[src/rtl/pc_unit.sv]
// Program-counter unit: prioritised next-PC selection, trap/mret handling,
// misaligned-redirect detection and a RUN/HALT control state machine.
module pc_unit #(
  parameter int unsigned     XLEN         = 32,
  parameter logic [XLEN-1:0] RESET_VECTOR = '0,
  parameter logic [XLEN-1:0] TRAP_VECTOR  = XLEN'(32'h100),
  parameter bit              COMPRESSED   = 1'b0
) (
  input  logic            clk,
  input  logic            reset,
  input  logic [XLEN-1:0] PCTarget,
  input  logic            PCSrc,
  input  logic            stall,
  input  logic            trap,
  input  logic            mret,
  input  logic            halt_req,
  input  logic            resume,
  input  logic            inst_len16,
  output logic [XLEN-1:0] program_counter,
  output logic [XLEN-1:0] epc,
  output logic            misaligned,
  output logic            halted,
  output logic [31:0]     pc_updates
);

  localparam int unsigned CNT_W = 32;

  typedef enum logic {
    RUN  = 1'b0,
    HALT = 1'b1
  } state_t;

  state_t            state, state_n;
  logic [XLEN-1:0]   pc_n, epc_n, step;
  logic [CNT_W-1:0]  upd_n;
  logic              mis_n, target_bad;

  // State and datapath registers; reset overrides everything, even mid-HALT.
  always_ff @(posedge clk) begin
    if (reset) begin
      state           <= RUN;
      program_counter <= RESET_VECTOR;
      epc             <= '0;
      misaligned      <= 1'b0;
      pc_updates      <= '0;
    end else begin
      state           <= state_n;
      program_counter <= pc_n;
      epc             <= epc_n;
      misaligned      <= mis_n;
      pc_updates      <= upd_n;
    end
  end

  // Next-state and next-PC selection.
  always_comb begin
    state_n    = state;
    pc_n       = program_counter;
    epc_n      = epc;
    mis_n      = 1'b0;
    upd_n      = pc_updates;
    target_bad = COMPRESSED ? PCTarget[0] : (PCTarget[1:0] != 2'b00);
    step       = (COMPRESSED && inst_len16) ? XLEN'(2) : XLEN'(4);

    case (state)
      RUN: begin
        if (trap) begin
          pc_n  = TRAP_VECTOR;
          epc_n = program_counter;
        end else if (PCSrc && target_bad) begin
          pc_n  = TRAP_VECTOR;
          epc_n = program_counter;
          mis_n = 1'b1;
        end else if (mret) begin
          pc_n = epc;
        end else if (PCSrc) begin
          pc_n = PCTarget;
        end else if (!stall) begin
          pc_n = program_counter + step;
        end
        // Any non-hold assignment counts, even when the value is unchanged.
        if (trap || PCSrc || mret || !stall) begin
          upd_n = pc_updates + CNT_W'(1);
        end
        if (halt_req) begin
          state_n = HALT;
        end
      end
      HALT: begin
        if (resume) begin
          state_n = RUN;
        end
      end
      default: state_n = RUN;
    endcase
  end

  assign halted = (state == HALT);

endmodule

[config.mk]
export PLATFORM = ihp-sg13g2
export DESIGN_NAME = pc_unit
export DESIGN_NICKNAME = d
export VERILOG_FILES = /design/src/rtl/pc_unit.sv
export SDC_FILE = /design/constraint.sdc
export NUM_CORES = 1
export LEC_CHECK = 0
export BUFFER_PORTS_ARGS = -buffer_cell sg13g2_buf_2
export CELL_PAD_IN_SITES_DETAIL_PLACEMENT = 0
export CELL_PAD_IN_SITES_GLOBAL_PLACEMENT = 1
export CORE_UTILIZATION = 47
export DETAILED_ROUTE_END_ITERATION = 8
export PLACE_DENSITY_LB_ADDON = 0.12
export SLEW_MARGIN = 0
export SYNTH_ARGS = -nofsm -noshare
export SYNTH_HDL_FRONTEND = slang
export SYNTH_SLANG_ARGS = --single-unit
[constraint.sdc]
create_clock -name clk -period 2.8 [get_ports clk]
set_input_delay 0.42 -clock clk [delete_from_list [all_inputs] [get_ports clk]]
set_output_delay 0.42 -clock clk [all_outputs]
set_load 0.02 [all_outputs]
==> flow_summary.ini, run 1 <==
[worst_setup_path]
path_cells = buf_2 > buf_1 > nor3_2 > a21oi_1 > nand3_1 > buf_1 > nor3_1 > mux2_1
startpoint = PCSrc
path_buf_inv = 3
crit_type = in -> reg
max_stage_delay_ns = 0.38
r2r-start = program_counter[3]
start_kind = input pin
crit_family = simple AND/OR/NAND/NOR gates
cpMostUsedCell = buf_1
critical_path_arrival_ns = 2.05
worstPathMaxFanout = 8
worst_path_max_delay_cell = nand3_1
worst_setup_path_end_kind = register
required_ns = 2.99

[floorplan]
core-area_sq_um = 22000
initial_core_util = 0.480
nWellTaps = 0
die_area_sq_um = 34200
rows = 39
pin_count = 139
die_x_microns = 185
die_y_microns = 185

[drt]
routed_wl_microns = 25900
route.vias.total = 5629
wl_per_cell_microns = 27.2
via_per_inst = 5.91
drc = 0
drt-pass1-iter-count = 5
ant_nets = 0
drt_iter0_markers = 439

[clocking]
ctsHoldBuffers = 0
clk_latency_ns = 0.31
cts_sinks = 98
h-tree-depth = 4
cts_setup_buffers = 0
clkTransAtPathRegs_ns = 0.03
clockBufferDepth = 2
cts_tree = done
cts_resized = 0
root_buffer = buf_8
cts_buffers = 17

[sta]
hold_viol = 0
setup_ws_ns = 0.946
slew_headroom = 0.823
finalMaxSlewViolations = 0
max_slew.worst_pin.slew_ns = 0.444
period_minus_slack_ns = 1.85
rsz0062_at_grt = false
period_share = 0.662
max_freq_mhz = 539
skew_ns = 0.0171
setup_tns_ns = 0
drv_fanout = 1
setup_viol = 0

[layout]
stdcell_count = 953
n_fill_cell = 1251
drive_above_1_share = 0.168
mostFrequentLayoutCells = buf_2 (138), nand2_1 (101), dfrbpq_1 (98), tiehi (98), nor2_1 (62)
final_common_cell = buf_2
final_nets = 982
syn_to_final_growth_pct = 24.4
antenna_cells = 0

[grt]
overflow = 0
grt_pass1_vias = 5781
track_usage = 0.102
grt_max_degree = 17
grt_antenna_before_repair = 0
grt_pass1_wl_microns = 39500

[power_and_ir_drop]
p_sw_frac = 0.180
power.total_mw = 3.50
power.internal_mw = 2.87
power_frac_clock = 0.379
p_comb_frac = 0.064
seqPwrFrac = 0.557
power.switching_mw = 0.631
power_leakage_nw = 607
p_per_area_nw_per_um2 = 266
peakVddDrop_mv = 6.37

[place]
dp_hpwl_microns = 20400
finalWeightedCongestion = 0.515
port_buffers = 137
pre_cts_ws_ns = 0.674
dp.cells = 922

[run_status]
violations = fanout limit
status = finished with violations

[synthesis]
synth_area_sq_um = 10600
synthMuxAreaShare = 0.0309
synth_compound_area_frac = 0.113
synthSimpleGateAreaFrac = 0.294
synth_top_area_frac = 0.455
synth_xor_area_frac = 0.0385
synth_comb_area_leader = simple AND/OR/NAND/NOR gates
ys_ff_latch = 98
avgSynthCellArea_sq_um = 15.1
yosysWarnings = 1
synth.distinct_cells = 31
synth_area_leaders = dfrbpq_1 (45%), nand2_1 (6.9%), nor2_1 (4.3%)
seq_area_frac_synth = 0.455
yosys.area.top_type = dfrbpq_1
syn_inst = 699

[worst_hold_path]
hp-start = trap
min_path_type = in -> reg

[job]
maxCapViolations = 0
[metrics by stage]
step / hold slack (ns) / area (sq um) / util
after floorplan: 0.341 / 11300 / -
after global placement: 0.296 / 12300 / 0.559
after detailed placement: 0.300 / 12300 / 0.559
after CTS: 0.274 / 13100 / 0.597
after global routing: 0.270 / 13100 / 0.597
final: 0.292 / 13100 / 0.597
[cell type report]
cell class | instances | area (sq um) | share of cell area
clock buffer | 17 | 749 | 0.0571
clock inverter | 14 | 76.2 | 0.00580
inverter | 22 | 120 | 0.00912
multi-input combinational | 512 | 5030 | 0.383
sequential | 98 | 4800 | 0.366
tie | 98 | 711 | 0.0542
timing repair buffer | 192 | 1640 | 0.125
[power by group through the flow]
stage / Combinational [mW] / Clock, mW / Sequential [mW]
final: 0.225 / 1.33 / 1.95
after global routing: 0.249 / 1.40 / 1.95
after CTS: 0.222 / 1.35 / 1.95
after detailed placement: 0.221 / 0 / 1.97
after global placement: 0.217 / 0 / 1.97
after floorplan: 0.132 / 0 / 1.97
[logic make-up (layout without fill, tap and decap cells)]
logic type	count (synthesis)	count (layout)
xor gates and xnor gates	28	28
DFF	98	98
muxes	18	18
AOI/OAI and AO/OA	120	120
other	1	98
buffers and inverters	88	245
and+or+nand+nor	346	346
[routing by layer]
metal	wire length, microns	GRT usage	vias to the layer above
Metal3	11900	0.167	147
Metal4	776	0.00145	0
Metal2	13300	0.247	2575
Metal5	0	0	-
Metal1	-	-	2907
[path summary, 6_finish.rpt]
path	slack, ns	cells past startpoint	end
worst min-delay path	0.29	2	misaligned
worst max register to register	0.99	6	program_counter[31]
worst min register to register	0.31	2	epc[25]
worst max-delay path	0.95	8	pc_updates[29]
[flip-flops by register name, indices dropped and copies added (netlist names)]
register         count
epc                 32
halted               1
misaligned           1
pc_updates          32
program_counter     32
[synth_stat cells]
cell type  number
nand4_1        37
xor2_1         22
or2_1           6
nand3_1        34
a21o_1          4
a221oi_1        9
nand2b_1        8
buf_2          15
nor2b_1        22
inv_1          22
xnor2_1         6
nor4_2          3
and4_1          7
and2_1         16
buf_1          44
and3_1          5
a21oi_1        49
mux2_1         18
dfrbpq_1       98
buf_4           2
buf_8           5
nand2_1       101
a22oi_1        21
nor3_1         17
or4_1          10
nor2_1         62
nor3_2          2
nand3b_1        1
nor4_1         15
tiehi           1
o21ai_1        37
Power figures use the tool's default switching activity.
==> inputs of run 2 (changes only) <==
--- a/config.mk
+++ b/config.mk
@@ -8,7 +8,7 @@
 export BUFFER_PORTS_ARGS = -buffer_cell sg13g2_buf_2
 export CELL_PAD_IN_SITES_DETAIL_PLACEMENT = 0
 export CELL_PAD_IN_SITES_GLOBAL_PLACEMENT = 1
-export CORE_UTILIZATION = 47
+export CORE_UTILIZATION = 43
 export DETAILED_ROUTE_END_ITERATION = 8
 export PLACE_DENSITY_LB_ADDON = 0.12
 export SLEW_MARGIN = 0
==> constraint.sdc (replaced) <==
create_clock -name clk -period 1.8 [get_ports clk]
set_input_delay 0.27 -clock clk [delete_from_list [all_inputs] [get_ports clk]]
set_output_delay 0.27 -clock clk [all_outputs]
set_load 0.02 [all_outputs]
==> run 2 against run 1 <==
The flow still finishes with violations (fanout limit). Sequential share of layout area down 0.58 points. Power up 56%. Setup slack worse by 0.76 ns. Sequential power up 55%. Wire length up 2.0%. Die area up 7.5%. Clock skew up 0.0046 ns. Clock power up 54%. Core utilization down 4.5 points. Highest routed layer is now Metal5.
==> flow_summary.ini, run 2 (same netlist as run 1, synthesis figures left out) <==
[drt]
ant_nets = 0
route.metal3.wl_microns = 12400
wl_per_cell_microns = 27.0
routed_wl_microns = 26500
route.vias.total = 5685
dr_wl_metal4_microns = 775
via_per_inst = 5.80
drc = 0
drt-metal2-wl_microns = 13200
drt_iter0_markers = 399
drt-pass1-iter-count = 5

[worst_setup_path]
start_kind = register
max_stage_delay_ns = 0.45
path_buf_inv = 0
path_cells = nand4_1 > nor4_2 > nand4_1 > xor2_1 > o21ai_1
required_ns = 1.98
crit_type = reg -> reg
worst_setup_path_end_kind = register
cpMostUsedCell = nand4_1
crit_family = simple AND/OR/NAND/NOR gates
critical_path_arrival_ns = 1.80
worstPathMaxFanout = 8
worst_path_max_delay_cell = nor4_2

[place]
placed_cell_area_sq_um = 12500
pre_cts_ws_ns = 0.179
dp_hpwl_microns = 21000
finalWeightedCongestion = 0.508
dp.cells = 950
port_buffers = 137

[run_status]
violations = fanout limit
status = finished with violations

[clocking]
clkTransAtPathRegs_ns = 0.03
clockBufferDepth = 2
cts_setup_buffers = 0
cts_tree = done
cts_resized = 0
h-tree-depth = 4
ctsHoldBuffers = 0
cts_sinks = 98
clk_latency_ns = 0.31
cts_buffers = 17
root_buffer = buf_8

[power_and_ir_drop]
power_leakage_nw = 731
peakVddDrop_mv = 4.94
power.total_mw = 5.44
p_per_area_nw_per_um2 = 408

[job]
maxCapViolations = 0

[floorplan]
pin_count = 139
die_area_sq_um = 36700
rows = 41
die_y_microns = 192
initial_core_util = 0.437
nWellTaps = 0
die_x_microns = 192
core-area_sq_um = 24200

[layout]
final_common_cell = buf_2
final_nets = 1010
design_area_sq_um = 13300
mostFrequentLayoutCells = buf_2 (142), nand2_1 (101), dfrbpq_1 (98), tiehi (98), buf_1 (78)
syn_to_final_growth_pct = 26.3
stdcell_count = 981
antenna_cells = 0
n_fill_cell = 1430
drive_above_1_share = 0.167
fin_util = 0.552
layout_top_registers = epc x32, pc_updates x32, program_counter x32

[sta]
holdWs_ns = 0.156
setup_viol = 0
setup_ws_ns = 0.182
max_freq_mhz = 618
skew_ns = 0.0216
period_minus_slack_ns = 1.62
finalMaxSlewViolations = 0
drv_fanout = 1
setup_tns_ns = 0
hold_viol = 0
period_share = 0.899
rsz0062_at_grt = false
max_slew.worst_pin.slew_ns = 0.440
slew_headroom = 0.824

[grt]
track_usage = 0.0971
grt_max_degree = 17
grt_antenna_before_repair = 0
overflow = 0
grt_pass1_wl_microns = 40400
grt_pass1_vias = 5798

[worst_hold_path]
min_path_type = in -> reg
## run 2: changes by cell type in the layout (fill, tap and decap cells not counted)
cell,before,now
buf_1,54,78
buf_2,138,142
## run 2: routing by layer
metal   track usage  part of all wire  up-vias
Metal1            -                 -     2958
Metal2        0.232              0.50     2583
Metal3        0.162              0.47      142
Metal4     0.000972             0.029        2
Metal5            0           0.00068        -
## run 2: path summary, 6_finish.rpt
| check | start | endpoint | slack [ns] | depth (start not counted) |
|---|---|---|---|---|
| setup / recovery | program_counter[5] | program_counter[22] | 0.18 | 5 |
| hold / removal | trap | misaligned | 0.16 | 2 |
| setup reg to reg | program_counter[5] | program_counter[22] | 0.18 | 5 |
| hold reg to reg | epc[20] | epc[20] | 0.31 | 2 |
## run 2: report_power, final
group / switching, mW / total (mW) / internal [mW]
Sequential: 0.0289 / 3.03 / 3.00
Clock: 0.691 / 2.05 / 1.36
Combinational: 0.255 / 0.371 / 0.116
Total: 0.975 / 5.44 / 4.47
## run 2: final cells by class
type	count	area (sq um)	share of cell area
multi-input cells	512	5030	0.377
flip-flops and latches	98	4800	0.360
repair buffers	220	1850	0.139
clock buffers	17	749	0.0562
tie cells	98	711	0.0533
inverters	22	120	0.00898
clock inverters	14	76.2	0.00571
==> inputs of run 3 (changes only) <==
--- a/config.mk
+++ b/config.mk
@@ -5,10 +5,11 @@
 export SDC_FILE = /design/constraint.sdc
 export NUM_CORES = 1
 export LEC_CHECK = 0
+export ABC_AREA = 1
 export BUFFER_PORTS_ARGS = -buffer_cell sg13g2_buf_2
 export CELL_PAD_IN_SITES_DETAIL_PLACEMENT = 0
 export CELL_PAD_IN_SITES_GLOBAL_PLACEMENT = 1
-export CORE_UTILIZATION = 43
+export CORE_UTILIZATION = 42
 export DETAILED_ROUTE_END_ITERATION = 8
 export PLACE_DENSITY_LB_ADDON = 0.12
 export SLEW_MARGIN = 0
==> run 3 against run 2 <==
The flow finishes with violations (fanout limit, setup timing). Register-to-register slack got worse by 0.66 ns. Core utilization up 6.8 points. Power up 4.8%. Clock skew decreased by 0.017 ns.
==> flow_summary.ini, run 3 <==
[floorplan]
nWellTaps = 0
pin_count = 139
die_y_microns = 186
core-area_sq_um = 22100
rows = 39
die_area_sq_um = 34500
initial_core_util = 0.431
die_x_microns = 186

[worst_hold_path]
hp-start = resume
min_to = halted
min_path_type = in -> reg
hold_depth = 2

[power_and_ir_drop]
p_sw_frac = 0.189
peakVddDrop_mv = 6.42
seqPwrFrac = 0.548
p_comb_frac = 0.094
p_per_area_nw_per_um2 = 416
power_leakage_nw = 590
power.internal_mw = 4.63
power.total_mw = 5.71
power.switching_mw = 1.08
power_frac_clock = 0.359

[drt]
route.vias.total = 5559
wl_per_cell_microns = 22.5
via_per_inst = 5.21
ant_nets = 0
drc = 0
drt_iter0_markers = 272
drt-pass1-iter-count = 4
routed_wl_microns = 24000

[place]
port_buffers = 137
pre_cts_ws_ns = -0.439
placed_cell_area_sq_um = 12300
dp_hpwl_microns = 18900
finalWeightedCongestion = 0.528

[sta]
skew_ns = 0.00477
setup_ws_ns = -0.478
max_slew.worst_pin.slew_ns = 0.257
hold_viol = 0
period_minus_slack_ns = 2.28
finalMaxSlewViolations = 0
rsz0062_at_grt = true
setup_viol = 28
holdWs_ns = 0.109
max_freq_mhz = 439
period_share = 1.27
slew_headroom = 0.898
drv_fanout = 1

[worst_setup_path]
worst_setup_path_end_kind = register
rrSetupSlack_ns = -0.48
rr_worst_depth = 21
worstPathMaxFanout = 3
crit_type = reg -> reg
worst_path_max_delay_cell = dfrbpq_2
startpoint = program_counter[3]
start_kind = register
path_cells = nand3_1 > nor2_2 > nand2_2 > nor2_2 > nand3_1 > nor2_2 > nand2_2 > nor2_2 > nand3_1 > nor3_2 > buf_1 > nand4_1 > nor3_2 > nand3_1 > buf_4 > nor3_2 > nand4_1 > nand2_1 > nand3_1 > nand2b_2 > a21oi_2
cpMostUsedCell = nand3_1
crit_family = simple AND/OR/NAND/NOR gates
critical_path_arrival_ns = 2.46
r2r-start = program_counter[3]
path_buf_inv = 2
regToRegEndpoint = program_counter[31]
max_stage_delay_ns = 0.19
required_ns = 1.98

[synthesis]
yosysWarnings = 1
synth_flop_cell = dfrbpq_1
yosys.area.top_type = dfrbpq_1
synth_top_area_frac = 0.503
ys_ff_latch = 98
synth_area_leaders = dfrbpq_1 (50%), a21oi_1 (8.7%), o21ai_1 (6.8%)
seq_area_frac_synth = 0.503
synthMostInstantiatedCell = dfrbpq_1
synth.distinct_cells = 31
avgSynthCellArea_sq_um = 14.6
synth_area_sq_um = 9540
syn_inst = 654
synth_commonest_cells = dfrbpq_1 (98), a21oi_1 (92), inv_1 (78)

[layout]
mostFrequentLayoutCells = buf_2 (163), buf_1 (151), tiehi (98), dfrbpq_1 (90), a21oi_1 (88)
layout_top_registers = epc x32, pc_updates x32, program_counter x32
syn_to_final_growth_pct = 43.8
antenna_cells = 0
final_common_cell = buf_2
fin_util = 0.619
design_area_sq_um = 13700
drive_above_1_share = 0.256
final_nets = 1095

[clocking]
cts_sinks = 98
h-tree-depth = 4
cts_buffers = 17
clockBufferDepth = 2
clk_latency_ns = 0.30
clkTransAtPathRegs_ns = 0.03
root_buffer = buf_8
cts_tree = done

[run_status]
violations = fanout limit, setup timing
status = finished with violations

[grt]
overflow = 0
grtUsagemetal2 = 0.250
grt_pass1_wl_microns = 38000
grt_use_metal3 = 0.143
grt_busiest_layer = Metal2
grt_antenna_before_repair = 0
track_usage = 0.0966
grt_pass1_vias = 5740
grt_max_degree = 17
grtUsagemetal4 = 0.00456

[job]
maxCapViolations = 0
[run 3: worst max path at each step]
stage,endpoint,cells past startpoint
detailed placement,program_counter[30],22
floorplan,program_counter[27],19
finish,program_counter[31],21
CTS,program_counter[28],21
global route,program_counter[28],21
global placement,program_counter[30],22
[run 3: layer usage]
layer	wire [microns]	up-vias
Metal4	777	0
Metal5	0	-
Metal1	-	2974
Metal3	10000	129
Metal2	13200	2456
[run 3: final cells by class]
type / instances / area, sq um
Sequential cell: 98 / 4820
Multi-Input combinational cell: 439 / 4180
Clock buffer: 18 / 757
Inverter: 80 / 463
Clock inverter: 14 / 76.2
Fill cell: 1257 / 8430
Timing Repair Buffer: 320 / 2710
Tie cell: 98 / 711
[run 3: power groups by stage]
stage	Sequential (mW)	Combinational (mW)	Clock (mW)
detailed placement	3.15	0.528	0
finish	3.13	0.535	2.05
floorplan	3.21	0.244	0
CTS	3.13	0.532	2.09
global placement	3.15	0.522	0
global route	3.13	0.600	2.18
[run 3: per-stage QoR]
step           instances  setup TNS [ns]
6_report            1067           -6.94
5_1_grt             1067          -12.55
4_1_cts             1077           -6.25
3_5_place_dp         986           -6.95
3_3_place_gp         986           -5.35
2_1_floorplan        751           -6.88
[run 3: cell families (layout without fill, tap and decap cells)]
logic type             after synthesis  in the layout  share of synthesized area
flip-flops                          98             98                      0.503
buffers and inverters              116            432                     0.0831
other                                1             98                   0.000761
XOR/XNOR                            10             10                     0.0152
AO/OA/AOI/OAI                      178            178                      0.176
AND/OR/NAND/NOR                    251            251                      0.222
[run 3: timing repair]
action                     4_1_cts  5_1_grt
hold buffers                     0        0
resized for setup               22       44
setup endpoints to repair       25       34
setup buffers                   62       23
pin swaps                       24       34
